## src/rtl/j1_uart_pkg.sv

```systemverilog
// rtl/j1_uart_pkg.sv - shared types and register layout for the J1 UART slave
package uart_pkg;

   typedef enum logic [1:0] {
      REG_DATA   = 2'd0,
      REG_STATUS = 2'd1,
      REG_DIV    = 2'd2,
      REG_RSVD   = 2'd3
   } reg_ofs_t;

   localparam int ST_TX_FULL  = 0;
   localparam int ST_TX_IDLE  = 1;
   localparam int ST_RX_VALID = 2;
   localparam int ST_RX_OVR   = 3;
   localparam int ST_RX_FERR  = 4;
   localparam int ST_TXOVR    = 5;
   localparam int ST_RXIE     = 8;
   localparam int ST_TXIE     = 9;

   typedef enum logic [1:0] {
      TX_IDLE,
      TX_START,
      TX_DATA,
      TX_STOP
   } tx_state_t;

   // RX_WAIT_HIGH holds off restart after a framing error until the line idles.
   typedef enum logic [2:0] {
      RX_IDLE,
      RX_START,
      RX_DATA,
      RX_STOP,
      RX_WAIT_HIGH
   } rx_state_t;

endpackage

```

## src/rtl/j1_uart_sync_fifo.sv

```systemverilog
// rtl/j1_uart_sync_fifo.sv - small synchronous FIFO with registered read data
module sync_fifo #(
   parameter int WIDTH = 8,
   parameter int DEPTH = 4
) (
   input  logic             clk,
   input  logic             reset_n,
   input  logic             push,
   input  logic [WIDTH-1:0] push_data,
   input  logic             pop,
   output logic [WIDTH-1:0] pop_data,
   output logic             full,
   output logic             empty
);
   localparam int AW = $clog2(DEPTH);
   localparam logic [AW:0] DEPTH_C = DEPTH[AW:0];

   logic [WIDTH-1:0] mem_q [DEPTH];
   logic [AW-1:0]    wr_ptr_q, wr_ptr_d, rd_ptr_q, rd_ptr_d;
   logic [AW:0]      count_q, count_d;
   logic [WIDTH-1:0] rd_data_q, rd_data_d;
   logic             push_ok, pop_ok;

   assign full   = (count_q == DEPTH_C);
   assign empty  = (count_q == '0);
   // A pop in the same cycle frees the slot, so a push into a full FIFO still lands.
   assign pop_ok  = pop & ~empty;
   assign push_ok = push & (~full | pop_ok);

   always_comb begin
      wr_ptr_d  = wr_ptr_q;
      rd_ptr_d  = rd_ptr_q;
      count_d   = count_q;
      rd_data_d = rd_data_q;
      if (push_ok) wr_ptr_d = wr_ptr_q + 1'b1;
      if (pop_ok) begin
         rd_ptr_d  = rd_ptr_q + 1'b1;
         rd_data_d = mem_q[rd_ptr_q];
      end
      if (push_ok && !pop_ok) count_d = count_q + 1'b1;
      else if (!push_ok && pop_ok) count_d = count_q - 1'b1;
   end

   always_ff @(posedge clk) begin
      if (!reset_n) begin
         wr_ptr_q  <= '0;
         rd_ptr_q  <= '0;
         count_q   <= '0;
         rd_data_q <= '0;
      end else begin
         wr_ptr_q  <= wr_ptr_d;
         rd_ptr_q  <= rd_ptr_d;
         count_q   <= count_d;
         rd_data_q <= rd_data_d;
      end
   end

   always_ff @(posedge clk) begin
      if (push_ok) mem_q[wr_ptr_q] <= push_data;
   end

   assign pop_data = rd_data_q;

endmodule

```

## src/rtl/j1_uart.sv

```systemverilog
// rtl/j1_uart.sv - memory-mapped 8N1 UART slave on the J1 data bus
// Define J1_UART_IRQ_EN to enable the rxie/txie interrupt logic.
module j1_uart
   import uart_pkg::*;
#(
   parameter logic [15:0] BASE_ADR  = 16'h3FFC,
   parameter int          TX_DEPTH  = 4,
   parameter logic [15:0] DIV_RESET = 16'd433
) (
   input  logic        clk,
   input  logic        reset_n,
   input  logic [15:0] dbus_adr,
   input  logic        dbus_re,
   input  logic        dbus_we,
   input  logic [15:0] dbus_dat_w,
   output logic [15:0] dbus_dat_r,
   input  logic        uart_rxd,
   output logic        uart_txd,
   output logic        irq
);
   logic       sel, wr, rd, rd_data, rd_status;
   reg_ofs_t   ofs;
   logic       fifo_full, fifo_empty, fifo_push, tx_pop, tx_idle;
   logic [7:0] fifo_rdata;

   tx_state_t   tx_state_q, tx_state_d;
   logic [15:0] tx_cnt_q, tx_cnt_d, tx_div_q, tx_div_d;
   logic [2:0]  tx_bit_q, tx_bit_d;
   logic [7:0]  tx_shift_q, tx_shift_d;
   logic        txd_q, txd_d;

   rx_state_t   rx_state_q, rx_state_d;
   logic [15:0] rx_cnt_q, rx_cnt_d, rx_div_q, rx_div_d;
   logic [2:0]  rx_bit_q, rx_bit_d;
   logic [7:0]  rx_shift_q, rx_shift_d, rx_byte_q, rx_byte_d;
   logic        rx_s1_q, rx_s2_q, rx_prev_q;
   logic        rx_done, rx_ferr_evt;

   logic        rx_valid_q, rx_valid_d, rx_ovr_q, rx_ovr_d;
   logic        rx_ferr_q, rx_ferr_d, txovr_q, txovr_d;
   logic [15:0] div_q, div_d, dat_r_q, dat_r_d, status_w;
   logic        rxie, txie;

   assign sel       = (dbus_adr[15:2] == BASE_ADR[15:2]);
   assign ofs       = reg_ofs_t'(dbus_adr[1:0]);
   assign wr        = dbus_we & sel;
   assign rd        = dbus_re & sel & ~dbus_we;
   assign rd_data   = rd & (ofs == REG_DATA);
   assign rd_status = rd & (ofs == REG_STATUS);
   assign fifo_push = wr & (ofs == REG_DATA);
   assign tx_idle   = fifo_empty & (tx_state_q == TX_IDLE);

   sync_fifo #(
      .WIDTH (8),
      .DEPTH (TX_DEPTH)
   ) u_tx_fifo (
      .clk       (clk),
      .reset_n   (reset_n),
      .push      (fifo_push),
      .push_data (dbus_dat_w[7:0]),
      .pop       (tx_pop),
      .pop_data  (fifo_rdata),
      .full      (fifo_full),
      .empty     (fifo_empty)
   );

   // TX: the popped byte appears on fifo_rdata during START and is loaded at its end.
   always_comb begin
      tx_state_d = tx_state_q;
      tx_cnt_d   = tx_cnt_q;
      tx_div_d   = tx_div_q;
      tx_bit_d   = tx_bit_q;
      tx_shift_d = tx_shift_q;
      tx_pop     = 1'b0;
      case (tx_state_q)
         TX_IDLE: begin
            if (!fifo_empty) begin
               tx_pop     = 1'b1;
               tx_div_d   = div_q;
               tx_cnt_d   = div_q;
               tx_state_d = TX_START;
            end
         end
         TX_START: begin
            if (tx_cnt_q == 16'd0) begin
               tx_shift_d = fifo_rdata;
               tx_bit_d   = 3'd0;
               tx_cnt_d   = tx_div_q;
               tx_state_d = TX_DATA;
            end else begin
               tx_cnt_d = tx_cnt_q - 16'd1;
            end
         end
         TX_DATA: begin
            if (tx_cnt_q == 16'd0) begin
               tx_cnt_d   = tx_div_q;
               tx_shift_d = {1'b0, tx_shift_q[7:1]};
               if (tx_bit_q == 3'd7) tx_state_d = TX_STOP;
               else tx_bit_d = tx_bit_q + 3'd1;
            end else begin
               tx_cnt_d = tx_cnt_q - 16'd1;
            end
         end
         TX_STOP: begin
            if (tx_cnt_q == 16'd0) begin
               if (!fifo_empty) begin
                  tx_pop     = 1'b1;
                  tx_div_d   = div_q;
                  tx_cnt_d   = div_q;
                  tx_state_d = TX_START;
               end else begin
                  tx_state_d = TX_IDLE;
               end
            end else begin
               tx_cnt_d = tx_cnt_q - 16'd1;
            end
         end
         default: tx_state_d = TX_IDLE;
      endcase
      case (tx_state_d)
         TX_START: txd_d = 1'b0;
         TX_DATA:  txd_d = tx_shift_d[0];
         default:  txd_d = 1'b1;
      endcase
   end

   always_comb begin
      rx_state_d  = rx_state_q;
      rx_cnt_d    = rx_cnt_q;
      rx_div_d    = rx_div_q;
      rx_bit_d    = rx_bit_q;
      rx_shift_d  = rx_shift_q;
      rx_done     = 1'b0;
      rx_ferr_evt = 1'b0;
      case (rx_state_q)
         RX_IDLE: begin
            if (!rx_s2_q && rx_prev_q) begin
               rx_div_d   = div_q;
               rx_cnt_d   = {1'b0, div_q[15:1]};
               rx_state_d = RX_START;
            end
         end
         RX_START: begin
            if (rx_cnt_q == 16'd0) begin
               if (rx_s2_q) begin
                  rx_state_d = RX_IDLE;
               end else begin
                  rx_cnt_d   = rx_div_q;
                  rx_bit_d   = 3'd0;
                  rx_state_d = RX_DATA;
               end
            end else begin
               rx_cnt_d = rx_cnt_q - 16'd1;
            end
         end
         RX_DATA: begin
            if (rx_cnt_q == 16'd0) begin
               rx_shift_d = {rx_s2_q, rx_shift_q[7:1]};
               rx_cnt_d   = rx_div_q;
               if (rx_bit_q == 3'd7) rx_state_d = RX_STOP;
               else rx_bit_d = rx_bit_q + 3'd1;
            end else begin
               rx_cnt_d = rx_cnt_q - 16'd1;
            end
         end
         RX_STOP: begin
            if (rx_cnt_q == 16'd0) begin
               if (rx_s2_q) begin
                  rx_done    = 1'b1;
                  rx_state_d = RX_IDLE;
               end else begin
                  rx_ferr_evt = 1'b1;
                  rx_state_d  = RX_WAIT_HIGH;
               end
            end else begin
               rx_cnt_d = rx_cnt_q - 16'd1;
            end
         end
         RX_WAIT_HIGH: begin
            if (rx_s2_q) rx_state_d = RX_IDLE;
         end
         default: rx_state_d = RX_IDLE;
      endcase
   end

   always_comb begin
      status_w              = 16'h0000;
      status_w[ST_TX_FULL]  = fifo_full;
      status_w[ST_TX_IDLE]  = tx_idle;
      status_w[ST_RX_VALID] = rx_valid_q;
      status_w[ST_RX_OVR]   = rx_ovr_q;
      status_w[ST_RX_FERR]  = rx_ferr_q;
      status_w[ST_TXOVR]    = txovr_q;
      status_w[ST_RXIE]     = rxie;
      status_w[ST_TXIE]     = txie;

      div_d = div_q;
      if (wr && ofs == REG_DIV) div_d = dbus_dat_w;

      // Sticky flags: a new event in the same cycle as a STATUS read wins over the clear.
      rx_byte_d  = rx_done ? rx_shift_q : rx_byte_q;
      rx_valid_d = (rx_valid_q & ~rd_data) | rx_done;
      rx_ovr_d   = (rx_ovr_q & ~rd_status) | (rx_done & rx_valid_q & ~rd_data);
      rx_ferr_d  = (rx_ferr_q & ~rd_status) | rx_ferr_evt;
      txovr_d    = (txovr_q & ~rd_status) | (fifo_push & fifo_full & ~tx_pop);

      dat_r_d = dat_r_q;
      if (dbus_re && !sel) begin
         dat_r_d = 16'h0000;
      end else if (rd) begin
         case (ofs)
            REG_DATA:   dat_r_d = {8'h00, rx_byte_q};
            REG_STATUS: dat_r_d = status_w;
            REG_DIV:    dat_r_d = div_q;
            default:    dat_r_d = 16'h0000;
         endcase
      end
   end

   always_ff @(posedge clk) begin
      if (!reset_n) begin
         tx_state_q <= TX_IDLE;
         tx_cnt_q   <= '0;
         tx_div_q   <= '0;
         tx_bit_q   <= '0;
         tx_shift_q <= '0;
         txd_q      <= 1'b1;
         rx_state_q <= RX_IDLE;
         rx_cnt_q   <= '0;
         rx_div_q   <= '0;
         rx_bit_q   <= '0;
         rx_shift_q <= '0;
         rx_byte_q  <= '0;
         rx_s1_q    <= 1'b1;
         rx_s2_q    <= 1'b1;
         rx_prev_q  <= 1'b1;
         rx_valid_q <= 1'b0;
         rx_ovr_q   <= 1'b0;
         rx_ferr_q  <= 1'b0;
         txovr_q    <= 1'b0;
         div_q      <= DIV_RESET;
         dat_r_q    <= '0;
      end else begin
         tx_state_q <= tx_state_d;
         tx_cnt_q   <= tx_cnt_d;
         tx_div_q   <= tx_div_d;
         tx_bit_q   <= tx_bit_d;
         tx_shift_q <= tx_shift_d;
         txd_q      <= txd_d;
         rx_state_q <= rx_state_d;
         rx_cnt_q   <= rx_cnt_d;
         rx_div_q   <= rx_div_d;
         rx_bit_q   <= rx_bit_d;
         rx_shift_q <= rx_shift_d;
         rx_byte_q  <= rx_byte_d;
         rx_s1_q    <= uart_rxd;
         rx_s2_q    <= rx_s1_q;
         rx_prev_q  <= rx_s2_q;
         rx_valid_q <= rx_valid_d;
         rx_ovr_q   <= rx_ovr_d;
         rx_ferr_q  <= rx_ferr_d;
         txovr_q    <= txovr_d;
         div_q      <= div_d;
         dat_r_q    <= dat_r_d;
      end
   end

`ifdef J1_UART_IRQ_EN
   logic rxie_q, rxie_d, txie_q, txie_d, irq_q, irq_d;

   always_comb begin
      rxie_d = rxie_q;
      txie_d = txie_q;
      if (wr && ofs == REG_STATUS) begin
         rxie_d = dbus_dat_w[ST_RXIE];
         txie_d = dbus_dat_w[ST_TXIE];
      end
      irq_d = (rxie_q & rx_valid_q) | (txie_q & tx_idle);
   end

   always_ff @(posedge clk) begin
      if (!reset_n) begin
         rxie_q <= 1'b0;
         txie_q <= 1'b0;
         irq_q  <= 1'b0;
      end else begin
         rxie_q <= rxie_d;
         txie_q <= txie_d;
         irq_q  <= irq_d;
      end
   end

   assign rxie = rxie_q;
   assign txie = txie_q;
   assign irq  = irq_q;
`else
   assign rxie = 1'b0;
   assign txie = 1'b0;
   assign irq  = 1'b0;
`endif

   assign dbus_dat_r = dat_r_q;
   assign uart_txd   = txd_q;

endmodule

```

## config.mk

```make
export PLATFORM = asap7
export DESIGN_NAME = j1_uart
export DESIGN_NICKNAME = d
export VERILOG_FILES = /design/src/rtl/j1_uart_pkg.sv /design/src/rtl/j1_uart_sync_fifo.sv /design/src/rtl/j1_uart.sv
export SDC_FILE = /design/constraint.sdc
export NUM_CORES = 1
export LEC_CHECK = 0
export ABC_AREA = 1
export ABC_CLOCK_PERIOD_IN_PS = 345
export BUFFER_PORTS_ARGS = -buffer_cell BUFx2_ASAP7_75t_R
export CAP_MARGIN = 20
export CELL_PAD_IN_SITES_DETAIL_PLACEMENT = 2
export CELL_PAD_IN_SITES_GLOBAL_PLACEMENT = 2
export CORE_ASPECT_RATIO = 0.8
export CORE_MARGIN = 3
export CORE_UTILIZATION = 42
export CORNER = BC
export CTS_BUF_LIST = BUFx8_ASAP7_75t_R
export CTS_CLUSTER_SIZE = 40
export DETAILED_ROUTE_END_ITERATION = 6
export PLACE_DENSITY_LB_ADDON = 0.1
export SKIP_LAST_GASP = 1
export SLEW_MARGIN = 0
export SYNTH_ARGS = -nofsm -noshare
export SYNTH_HDL_FRONTEND = slang
export SYNTH_SLANG_ARGS = --single-unit
```

## constraint.sdc

```tcl
# times in ps, capacitances in fF
create_clock -name clk -period 345 [get_ports clk]
set_clock_uncertainty 15 [all_clocks]
set_input_delay 51.75 -clock clk [delete_from_list [all_inputs] [get_ports clk]]
set_output_delay 51.75 -clock clk [all_outputs]
set_load 5 [all_outputs]
```

==> Implementation_results.wiki, run 1 <==
{| class="wikitable"
! Metric !! Value
|-
| Status || completed
|-
| Unrepaired setup endpoints after global routing || false
|-
| Proportion of register bits with asynchronous set or reset after synthesis || 0%
|-
| TritonCTS clock tree || done
|-
| Number of hold buffers added after CTS || 1
|-
| Net total in the final layout || 1,227
|-
| Seq/Total Area, Yosys || 37.5%
|-
| Final global-route overflow total || 0
|-
| Number of different library cells in the post-synthesis netlist || 41
|-
| Worst hold path depth || 2
|-
| Arr. time, crit path || 324 ps
|-
| Number of max-cap violations || 0
|-
| Kind of capture point of the worst setup path || flip-flop
|-
| Clock transition at path regs || 16 ps
|-
| Combined area of the multi-input logic cells || roughly 79 um2
|-
| Starting utilization of the core area || 43.2%
|-
| Count of H-tree levels built during CTS || 4
|-
| Post-route fraction of the period consumed by the critical path || approximately 87%
|-
| Total setup violations reported at the end of the flow || 0
|-
| Clock latency at the later pin of the worst-skew pair || 51 ps
|-
| Setup tns final || 0 ps
|-
| Ys Warns || 1
|-
| Maximum number of pins on one net before global-route repair || 87
|-
| Area inside the core boundary || 335 um2
|-
| Standby leakage power || 96.7 nW
|-
| Detailed-route wire length || 3380 um
|-
| Slew at the pin closest to its max-slew limit || between 150 and 200 ps
|-
| Global-route wire length before repair || 5170 um
|-
| Top cell type's share of synthesized area || a little under two fifths
|-
| Mean number of vias per cell || 7.43
|-
| Cell type with the largest total area after synthesis || DFFHQNx1_ASAP7_75t_R
|-
| Post-CTS Repair Setup Buffers || 0
|-
| Total power per unit cell area || ~21,000 mW/mm2
|-
| I/O Pins || 55
|-
| Endpoint of the worst register-to-register path || u_tx_fifo.mem_q[0][5]
|-
| Top flip-flop cell by instance count after synthesis || DFFHQNx1_ASAP7_75t_R
|-
| Detail Route Antenna Nets || 0
|-
| Quantity of gates resized following cts || 0
|-
| Final Hold Violating Endpoints || 0
|-
| IR drop worst, VDD || 0.00650 V
|-
| First-pass DRT Iterations || 4
|-
| Per-instance average area after synthesis || 0.126 um2
|-
| Average wire per standard cell || between 2 and 3 um
|-
| Overall die width || 26.7 um
|-
| Syn-to-layout area delta || 6.88%
|-
| Period minus WS final || 301 ps
|-
| Storage element area || 54.2 um2
|-
| Max Fanout on Critical Path || 33
|-
| Post-synthesis net count || 1,189
|-
| Hold slack || 5.94 ps
|-
| FF-to-FF path depth || 10
|-
| Class of the tightest hold or removal check || primary input to flip-flop
|-
| Final estimated routing congestion in global placement || between 0.5 and 0.6
|-
| Kind of start point of the critical path || flip-flop
|-
| Total DRC errors in the routed layout || 0
|-
| Worst setup path class || flip-flop to flip-flop
|-
| Via count of the first global-routing pass || 9,280
|-
| Timing-limited maximum frequency || 3330 MHz
|-
| Launch instance of the worst register-to-register path || tx_cnt_q[4]
|-
| Area of the mapped netlist || 145 um2
|-
| Terminating pin of the worst hold path || div_q[13]
|-
| Crit path required time || 368 ps
|-
| Violation count after the first detailed-routing iteration || about 220
|-
| Most frequent cell after synthesis || DFFHQNx1_ASAP7_75t_R
|-
| Estimated wirelength of the detail-placed design || 2560 um
|-
| Master cell of the clock root buffer || BUFx8_ASAP7_75t_R
|-
| Final Max Tran Viols || 0
|-
| DIE AREA || 605 um2
|-
| Startpoint of the lowest-slack hold path || dbus_dat_w[13]
|-
| Core Rows || 60
|-
| Synthesis-stage register bit count || 186
|-
| Tot GR Track Use || 6.72%
|-
| Leading cell types by total area after synthesis || DFFHQNx1_ASAP7_75t_R (37%), AO21x1_ASAP7_75t_R (6.9%), NAND2x1_ASAP7_75t_R (6.8%)
|-
| Slew HR || around 52%
|-
| Vertical extent of the die || between 20 and 25 um
|-
| Total vias in the final route || 9,829
|-
| Clock Sinks || ~190
|-
| Quantity of I/O buffers inserted on ports || 53
|-
| Number of standard cells after synthesis || 1,152
|-
| Placed insts || 1,290
|-
| Final core occ || 46.1%
|-
| Share of final-layout standard cells stronger than drive strength 1 || 26.1%
|-
| FILL cells || approximately 2,200
|-
| Total inserted antenna cells || 0
|-
| Maximum number of buffers from clock root to sink || 2
|-
| Total CTS buffers || 17
|-
| Commonest cells in the netlist || DFFHQNx1_ASAP7_75t_R (186), INVx1_ASAP7_75t_R (153), AO21x1_ASAP7_75t_R (114)
|-
| Post-layout instance count excluding filler cells || 1,323
|-
| Setup slack of the most critical reg-to-reg path || 44 ps
|}
==> critical path: stages, from the launching register on <==
cell and delay (ps):
DFFHQNx1_ASAP7_75t_R 49, NAND2x1_ASAP7_75t_R 20, NOR2x1_ASAP7_75t_R 19, NAND2x2_ASAP7_75t_R 16
NOR2x2_ASAP7_75t_R 19, OAI21x1_ASAP7_75t_R 29, NAND2x2_ASAP7_75t_R 15, AND2x4_ASAP7_75t_R 33
NAND2x2_ASAP7_75t_R 39, NAND2x1_ASAP7_75t_R 14, OAI21x1_ASAP7_75t_R 8
==> sequential cells by signal, indices dropped and copies added, names as in the netlist, 8 cells and up <==
register and count:
tx_shift_q 8, rx_byte_q 8, tx_cnt_q 16, rx_cnt_q 16, div_q 16, rx_shift_q 8
dbus_dat_r 16, rx_div_q 16, u_tx_fifo.pop_data 8, tx_div_q 16, u_tx_fifo.mem_q 32
==> through the flow <==
stage                     worst slack [ps]  instance area (um2)  power, mW
final                                 44.4                  155       3.30
after global routing                  32.3                  155       3.42
after CTS                             46.3                  155       3.32
after detailed placement              47.8                  149       2.73
after global placement                53.1                  149       2.71
after floorplan                       92.4                  145       2.56
==> layout make-up <==
class	instances	share of cell area (%)
clock buffers	17	1.92
clock inverters	15	1.57
inverters	156	4.51
multi-input cells	753	50.9
flip-flops and latches	186	35.1
well taps	120	2.26
tie cells	1	0.0283
repair buffers	75	3.77
==> power by group <==
| group | internal [mW] | switching (mW) |
|---|---|---|
| combinational | 0.616 | 0.931 |
| sequential | 1.03 | 0.114 |
| clock | 0.259 | 0.351 |
| total | 1.90 | 1.40 |
==> how the worst max path moves through the flow <==
| stage | to | from |
|---|---|---|
| after floorplan | rx_cnt_q[14] | rx_cnt_q[0] |
| after global placement | u_tx_fifo.mem_q[0][2] | tx_cnt_q[4] |
| after detailed placement | u_tx_fifo.mem_q[0][7] | tx_cnt_q[4] |
| after CTS | u_tx_fifo.mem_q[0][5] | tx_cnt_q[4] |
| after global routing | u_tx_fifo.mem_q[0][5] | tx_cnt_q[4] |
| final | u_tx_fifo.mem_q[0][5] | tx_cnt_q[4] |
==> cells by family (layout without fill, tap and decap cells) <==
logic type	Yosys count	count (layout)	synth area share [%]
xor gates and xnor gates	9	9	0.998
buffers and inverters	212	263	8.12
other	1	1	0.0302
AOI/OAI and AO/OA	420	420	31.6
DFF	186	186	37.5
and+or+nand+nor	324	324	21.8
==> cells in the final DEF (no fill, tap or decap), drive strengths merged, types with 28 or more instances in the layout <==
| master | n |
|---|---|
| AND2 | 43 |
| AND3 | 28 |
| AO21 | 114 |
| AOI21 | 59 |
| BUF | 92 |
| DFFHQN | 186 |
| INV | 167 |
| NAND2 | 121 |
| NOR2 | 101 |
| OA21 | 83 |
| OA211 | 37 |
| OAI21 | 77 |
==> layer usage <==
metal | wire (um) | vias to the layer above | global-route usage, %
M1 | - | 3902 | -
M2 | 1650 | 5603 | 17.7
M3 | 1450 | 271 | 11.7
M4 | 208 | 53 | 2.07
M5 | 68 | 0 | 1.32
M6 | 0 | 0 | 0
M7 | 0 | - | 0
Note: power is estimated with default switching activity, not from simulation.
==> run 2: changes to the inputs <==
CORE_UTILIZATION = 41   (was 42)
CTS_BUF_LIST = default   (was BUFx8_ASAP7_75t_R)
==> Implementation_results.wiki, run 2 (same netlist as run 1, synthesis figures left out) <==
{| class="wikitable"
! Metric !! Value
|-
| Standby leakage power || 98.7 nW
|-
| Vertical extent of the die || 22.8 um
|-
| Max FFs per register || 32
|-
| Worst setup timing slack at the placement stage || 55.8 ps
|-
| Top register by number of flip-flops || u_tx_fifo.mem_q
|-
| Terminating pin of the worst hold path || div_q[13]
|-
| Syn-to-layout area delta || 8.02%
|-
| Share of final-layout standard cells stronger than drive strength 1 || 27.3%
|-
| DIE AREA || 616 um2
|-
| Clock latency at the later pin of the worst-skew pair || around 66 ps
|-
| Arr. time, crit path || 335 ps
|-
| Clock Sinks || around 190
|-
| First-pass DRT Iterations || 7
|-
| Status || completed
|-
| Setup tns final || 0 ps
|-
| Tot GR Track Use || 6.63%
|-
| Endpoint of the worst register-to-register path || u_tx_fifo.mem_q[0][2]
|-
| Kind of capture point of the worst setup path || flip-flop
|-
| Detail Route Antenna Nets || 0
|-
| Slew HR || between 60% and 70%
|-
| Number of max-cap violations || 0
|-
| Combined area of the multi-input logic cells || approximately 79 um2
|-
| Detailed-route wire length || 3400 um
|-
| Maximum number of buffers from clock root to sink || 2
|-
| Mean number of vias per cell || 7.33
|-
| Quantity of gates resized following cts || 0
|-
| Net total in the final layout || 1,248
|-
| Startpoint of the lowest-slack hold path || dbus_dat_w[13]
|-
| Total power per unit cell area || 21,800 mW/mm2
|-
| Total DRC errors in the routed layout || 0
|-
| FILL cells || 2,234
|-
| Total vias in the final route || ~9,900
|-
| Total CTS buffers || 17
|-
| Quantity of I/O buffers inserted on ports || 53
|-
| Starting utilization of the core area || a little over two fifths
|-
| Final estimated routing congestion in global placement || approximately 0.54
|-
| Overall die width || 27.0 um
|-
| Timing-limited maximum frequency || approximately 3400 MHz
|-
| Post-route fraction of the period consumed by the critical path || 86.4%
|-
| Worst setup path class || flip-flop to flip-flop
|-
| Final global-route overflow total || 0
|-
| Final worst-path setup slack || 47.1 ps
|-
| Final Max Tran Viols || 0
|-
| Estimated wirelength of the detail-placed design || 2550 um
|-
| Final core occ || between 40% and 50%
|-
| Kind of start point of the critical path || flip-flop
|-
| Maximum number of pins on one net before global-route repair || between 60 and 70
|-
| Highest-count cells in the layout ignoring fill and taps || DFFHQNx1_ASAP7_75t_R (186), INVx1_ASAP7_75t_R (152), AO21x1_ASAP7_75t_R (114)
|-
| Global-route wire length before repair || roughly 5300 um
|-
| Max Fanout on Critical Path || 33
|-
| Count of H-tree levels built during CTS || 4
|-
| Period minus WS final || 298 ps
|-
| TritonCTS clock tree || done
|-
| Core Rows || 61
|-
| Master cell of the clock root buffer || BUFx4_ASAP7_75t_R
|-
| Violation count after the first detailed-routing iteration || 188
|-
| Most frequent standard cell in the layout excluding fill and tap cells || DFFHQNx1_ASAP7_75t_R
|-
| I/O Pins || 55
|-
| Setup slack of the most critical reg-to-reg path || 47 ps
|-
| Final Hold Violating Endpoints || 0
|-
| Total inserted antenna cells || 0
|-
| Storage element area || around 54 um2
|-
| Total setup violations reported at the end of the flow || 0
|-
| IR drop worst, VDD || 0.00587 V
|-
| Class of the tightest hold or removal check || primary input to flip-flop
|-
| Launch instance of the worst register-to-register path || tx_cnt_q[4]
|-
| Worst hold path depth || 3
|-
| Clock transition at path regs || 13 ps
|-
| Unrepaired setup endpoints after global routing || false
|-
| Power consumption || approximately 3.4 mW
|-
| Slew at the pin closest to its max-slew limit || ~110 ps
|-
| Via count of the first global-routing pass || 9,570
|-
| FF-to-FF path depth || 10
|-
| Average wire per standard cell || 2.53 um
|-
| Crit path required time || 382 ps
|-
| Area inside the core boundary || 345 um2
|}
-- run 2: cell types whose count changed in the layout (fill, tap and decap cells not counted), sizes merged --
cell,before,now
BUF,92,121
INV,167,162
CKINVDC,4,0
-- run 2: what timing repair did --
action / 4_1_cts / 5_1_grt
setup buffers: 0 / 0
endpoints found under the hold margin: 52 / 5
endpoints found under the setup margin: 0 / 0
hold buffers: 20 / 5
-- run 2: worst max-delay path by stage --
stage / slack [ps] / to / from
after global routing: 38 / u_tx_fifo.mem_q[0][5] / tx_cnt_q[4]
final: 47 / u_tx_fifo.mem_q[0][2] / tx_cnt_q[4]
after global placement: 58 / u_tx_fifo.mem_q[0][2] / tx_cnt_q[4]
after CTS: 55 / u_tx_fifo.mem_q[0][2] / tx_cnt_q[4]
after detailed placement: 56 / u_tx_fifo.mem_q[0][2] / tx_cnt_q[4]
after floorplan: 92 / rx_cnt_q[14] / rx_cnt_q[0]
-- run 2: power by group --
part / leakage [nW] / internal, mW / total (mW) / switching [mW]
Sequential: 29.0 / 1.03 / 1.15 / 0.117
Clock: 4.97 / 0.395 / 0.718 / 0.322
Combinational: 64.7 / 0.617 / 1.54 / 0.926
Total: 98.7 / 2.04 / 3.41 / 1.36
-- run 2: critical path: stages, from the launching register on --
cell and delay, ps:
DFFHQNx1_ASAP7_75t_R 48, NAND2x1_ASAP7_75t_R 20, NOR2x1_ASAP7_75t_R 19, NAND2x2_ASAP7_75t_R 16, NOR2x2_ASAP7_75t_R 18, OAI21x1_ASAP7_75t_R 25
NAND2x2_ASAP7_75t_R 14, AND2x4_ASAP7_75t_R 32, NAND2x2_ASAP7_75t_R 41, NAND2x1_ASAP7_75t_R 14, OAI21x1_ASAP7_75t_R 7
-- run 2: routing by layer --
metal  track usage [%]  routed length (um)  vias up
M1                   -                   -     3943
M2                16.8                1640     5595
M3                11.5                1440      271
M4                3.17                 276       45
M5               0.993                  40        0
M6                   0                   0        0
M7                   0                   0        -
-- run 2: cell type report --
type,instances,area share [%]
Clock buffer,25,3.08
Clock inverter,6,0.373
Inverter,156,4.46
Multi-Input combinational cell,753,50.3
Sequential cell,186,34.7
Tap cell,122,2.28
Tie cell,1,0.0280
Timing Repair Buffer,96,4.76
-- run 2: stage by stage --
step	area (um2)	hold WS, ps	cells
2_1_floorplan	145	15.4	1152
3_3_place_gp	149	15.7	1289
3_5_place_dp	149	16.0	1289
4_1_cts	156	0.0843	1340
5_1_grt	156	0.111	1345
6_report	156	5.09	1345
==> run 3: changes to the inputs <==
ABC_CLOCK_PERIOD_IN_PS = 340   (was 345)
CELL_PAD_IN_SITES_DETAIL_PLACEMENT = 1   (was 2)
CELL_PAD_IN_SITES_GLOBAL_PLACEMENT = 1   (was 2)
CORE_UTILIZATION = 49   (was 41)
PLACE_DENSITY_LB_ADDON = 0.08   (was 0.1)
clock period = 340 ps   (was 345 ps; I/O delays follow)
==> Implementation_results.wiki, run 3 (same netlist as run 1, synthesis figures left out) <==
{| class="wikitable"
! Metric !! Value
|-
| Status || completed
|-
| TritonCTS clock tree || done
|-
| Quantity of gates resized following cts || 0
|-
| Post-CTS Repair Setup Buffers || 0
|-
| Number of max-cap violations || 0
|-
| Clock Sinks || 186
|-
| Violation count after the first detailed-routing iteration || 205
|-
| Quantity of I/O buffers inserted on ports || 53
|-
| Overall die width || 25.2 um
|-
| Setup slack of the most critical reg-to-reg path || 33 ps
|-
| Final global-route overflow total || 0
|-
| Syn-to-layout area delta || 8.75%
|-
| Kind of start point of the critical path || flip-flop
|-
| Tot GR Track Use || 7.10%
|-
| Number of hold buffers added after CTS || 19
|-
| Launch instance of the worst register-to-register path || tx_cnt_q[4]
|-
| Mean number of vias per cell || 7.56
|-
| Total inserted antenna cells || 0
|-
| I/O Pins || 55
|-
| Class of the tightest hold or removal check || primary input to flip-flop
|-
| Max Fanout on Critical Path || 33
|-
| Max FFs per register || 32
|-
| Total power per unit cell area || 22,200 mW/mm2
|-
| First-pass DRT Iterations || 3
|-
| M3 Track Usage GR || 12.4%
|-
| Sequential share of power || about a third
|-
| Unrepaired setup endpoints after global routing || false
|-
| Total DRC errors in the routed layout || 0
|-
| Core Rows || 56
|-
| DIE AREA || 539 um2
|-
| Period minus WS final || between 300 and 400 ps
|-
| Startpoint of the lowest-slack hold path || dbus_dat_w[14]
|-
| Worst hold path depth || 3
|-
| Count of H-tree levels built during CTS || 4
|-
| Net total in the final layout || about 1,200
|-
| Top register by number of flip-flops || u_tx_fifo.mem_q
|-
| Standby leakage power || 99.1 nW
|-
| Cell-internal power || 2.06 mW
|-
| Total setup violations reported at the end of the flow || 0
|-
| Peak-usage layer in the global routing report || M2
|-
| Global-route wire length before repair || 4950 um
|-
| Sw Pwr || 1.43 mW
|-
| Area inside the core boundary || 290 um2
|-
| Final Max Tran Viols || 0
|-
| Most frequent standard cell in the layout excluding fill and tap cells || DFFHQNx1_ASAP7_75t_R
|-
| Starting utilization of the core area || between 40% and 50%
|-
| Ordered list of cells on the worst path || NAND2x1, NOR2x1, NAND2x2, NOR2x2, OAI21x1, NAND2x2, AND2x4, NAND2x2, NAND2x1, OAI21x1
|-
| Crit path required time || approximately 380 ps
|-
| Detailed-route wire length || 3200 um
|-
| Final estimated routing congestion in global placement || roughly 0.56
|-
| Clock latency at the later pin of the worst-skew pair || 65 ps
|-
| Global Route M4 Usage || 2.40%
|-
| Worst setup timing slack at the placement stage || approximately 37 ps
|-
| Kind of capture point of the worst setup path || flip-flop
|-
| Timing-limited maximum frequency || around 3300 MHz
|-
| Hold slack || 2.73 ps
|-
| Slew at the pin closest to its max-slew limit || ~130 ps
|-
| Maximum number of pins on one net before global-route repair || 87
|-
| Portion of total power attributed to the clock network || 21.4%
|-
| Final Hold Violating Endpoints || 0
|-
| Fraction of power spent switching nets || 40.9%
|-
| Detail Route Antenna Nets || 0
|-
| Arr. time, crit path || 345 ps
|-
| Endpoint of the worst register-to-register path || u_tx_fifo.mem_q[0][6]
|-
| Vertical extent of the die || 21.4 um
|-
| Post-route fraction of the period consumed by the critical path || 90.4%
|-
| Via count of the first global-routing pass || 9,262
|-
| IR drop worst, VDD || 0.00655 V
|-
| Global routing usage on M2 || 18.3%
|-
| Combinational fraction of design power || about 45%
|-
| FILL cells || 2,041
|-
| Master cell of the clock root buffer || BUFx4_ASAP7_75t_R
|-
| CP max stage delay || 49 ps
|-
| Final worst-path setup slack || between 30 and 40 ps
|-
| Clock transition at path regs || 16 ps
|-
| Setup tns final || 0 ps
|-
| Standard cell with the maximum stage delay on the critical path || DFFHQNx1_ASAP7_75t_R
|-
| Cell mode on critical path || NAND2x2_ASAP7_75t_R
|-
| Storage element area || 54.2 um2
|-
| Combined area of the multi-input logic cells || 78.6 um2
|-
| Share of final-layout standard cells stronger than drive strength 1 || 27.4%
|-
| Total vias in the final route || 10,100
|-
| Average wire per standard cell || 2.40 um
|-
| Slew HR || 58.8%
|-
| Total CTS buffers || 17
|-
| FF-to-FF path depth || 10
|-
| Highest-count cells in the layout ignoring fill and taps || DFFHQNx1_ASAP7_75t_R (186), INVx1_ASAP7_75t_R (152), AO21x1_ASAP7_75t_R (114)
|-
| Maximum number of buffers from clock root to sink || 2
|-
| Terminating pin of the worst hold path || div_q[14]
|-
| Estimated wirelength of the detail-placed design || 2360 um
|-
| Worst setup path class || flip-flop to flip-flop
|}
==> run 3: cell count changes in the layout (fill, tap and decap cells not counted), sizes merged <==
cell / change
BUF: -4
CKINVDC: +5
INV: +1
==> run 3: area by class of cell <==
class	count	share of cell area (%)
Clock inverter	12	1.54
Multi-Input combinational cell	753	50.0
Timing Repair Buffer	97	4.83
Inverter	156	4.43
Tie cell	1	0.0278
Tap cell	112	2.08
Clock buffer	20	2.64
Sequential cell	186	34.5
==> run 3: worst max-delay path, delay by kind of cell (launching register included) <==
family | cells | cell delay, ps
simple gates | 8 | 178
flops | 1 | 49
compound gates | 2 | 43
==> run 3: per-stage QoR <==
stage                     utilization, %  cell area (um2)  total power [mW]  instances
after floorplan                        -              145              2.60       1152
after CTS                           54.1              157              3.49       1332
after detailed placement            51.4              149              2.76       1281
after global routing                54.3              157              3.60       1337
final                               54.3              157              3.48       1337
after global placement              51.4              149              2.75       1281
==> run 3: routing by layer <==
metal	vias to the layer above	wire (um)
M2	5679	1500
M7	-	0
M4	68	249
M6	0	0
M5	0	74
M3	415	1380
M1	3946	-
==> run 3: power by group through the flow <==
stage               clock (mW)  combinational [mW]  sequential (mW)
finish                   0.745                1.58             1.16
global route             0.776                1.65             1.17
CTS                      0.752                1.58             1.16
detailed placement           0                1.57             1.19
global placement             0                1.56             1.19
floorplan                    0                1.43             1.17
==> run 3: how the worst max path moves through the flow <==
| stage | startpoint | endpoint |
|---|---|---|
| floorplan | rx_cnt_q[0] | rx_cnt_q[14] |
| global placement | tx_cnt_q[4] | u_tx_fifo.mem_q[0][6] |
| detailed placement | tx_cnt_q[4] | u_tx_fifo.mem_q[0][7] |
| CTS | tx_cnt_q[4] | u_tx_fifo.mem_q[0][7] |
| global route | tx_cnt_q[4] | u_tx_fifo.mem_q[0][6] |
| finish | tx_cnt_q[4] | u_tx_fifo.mem_q[0][6] |
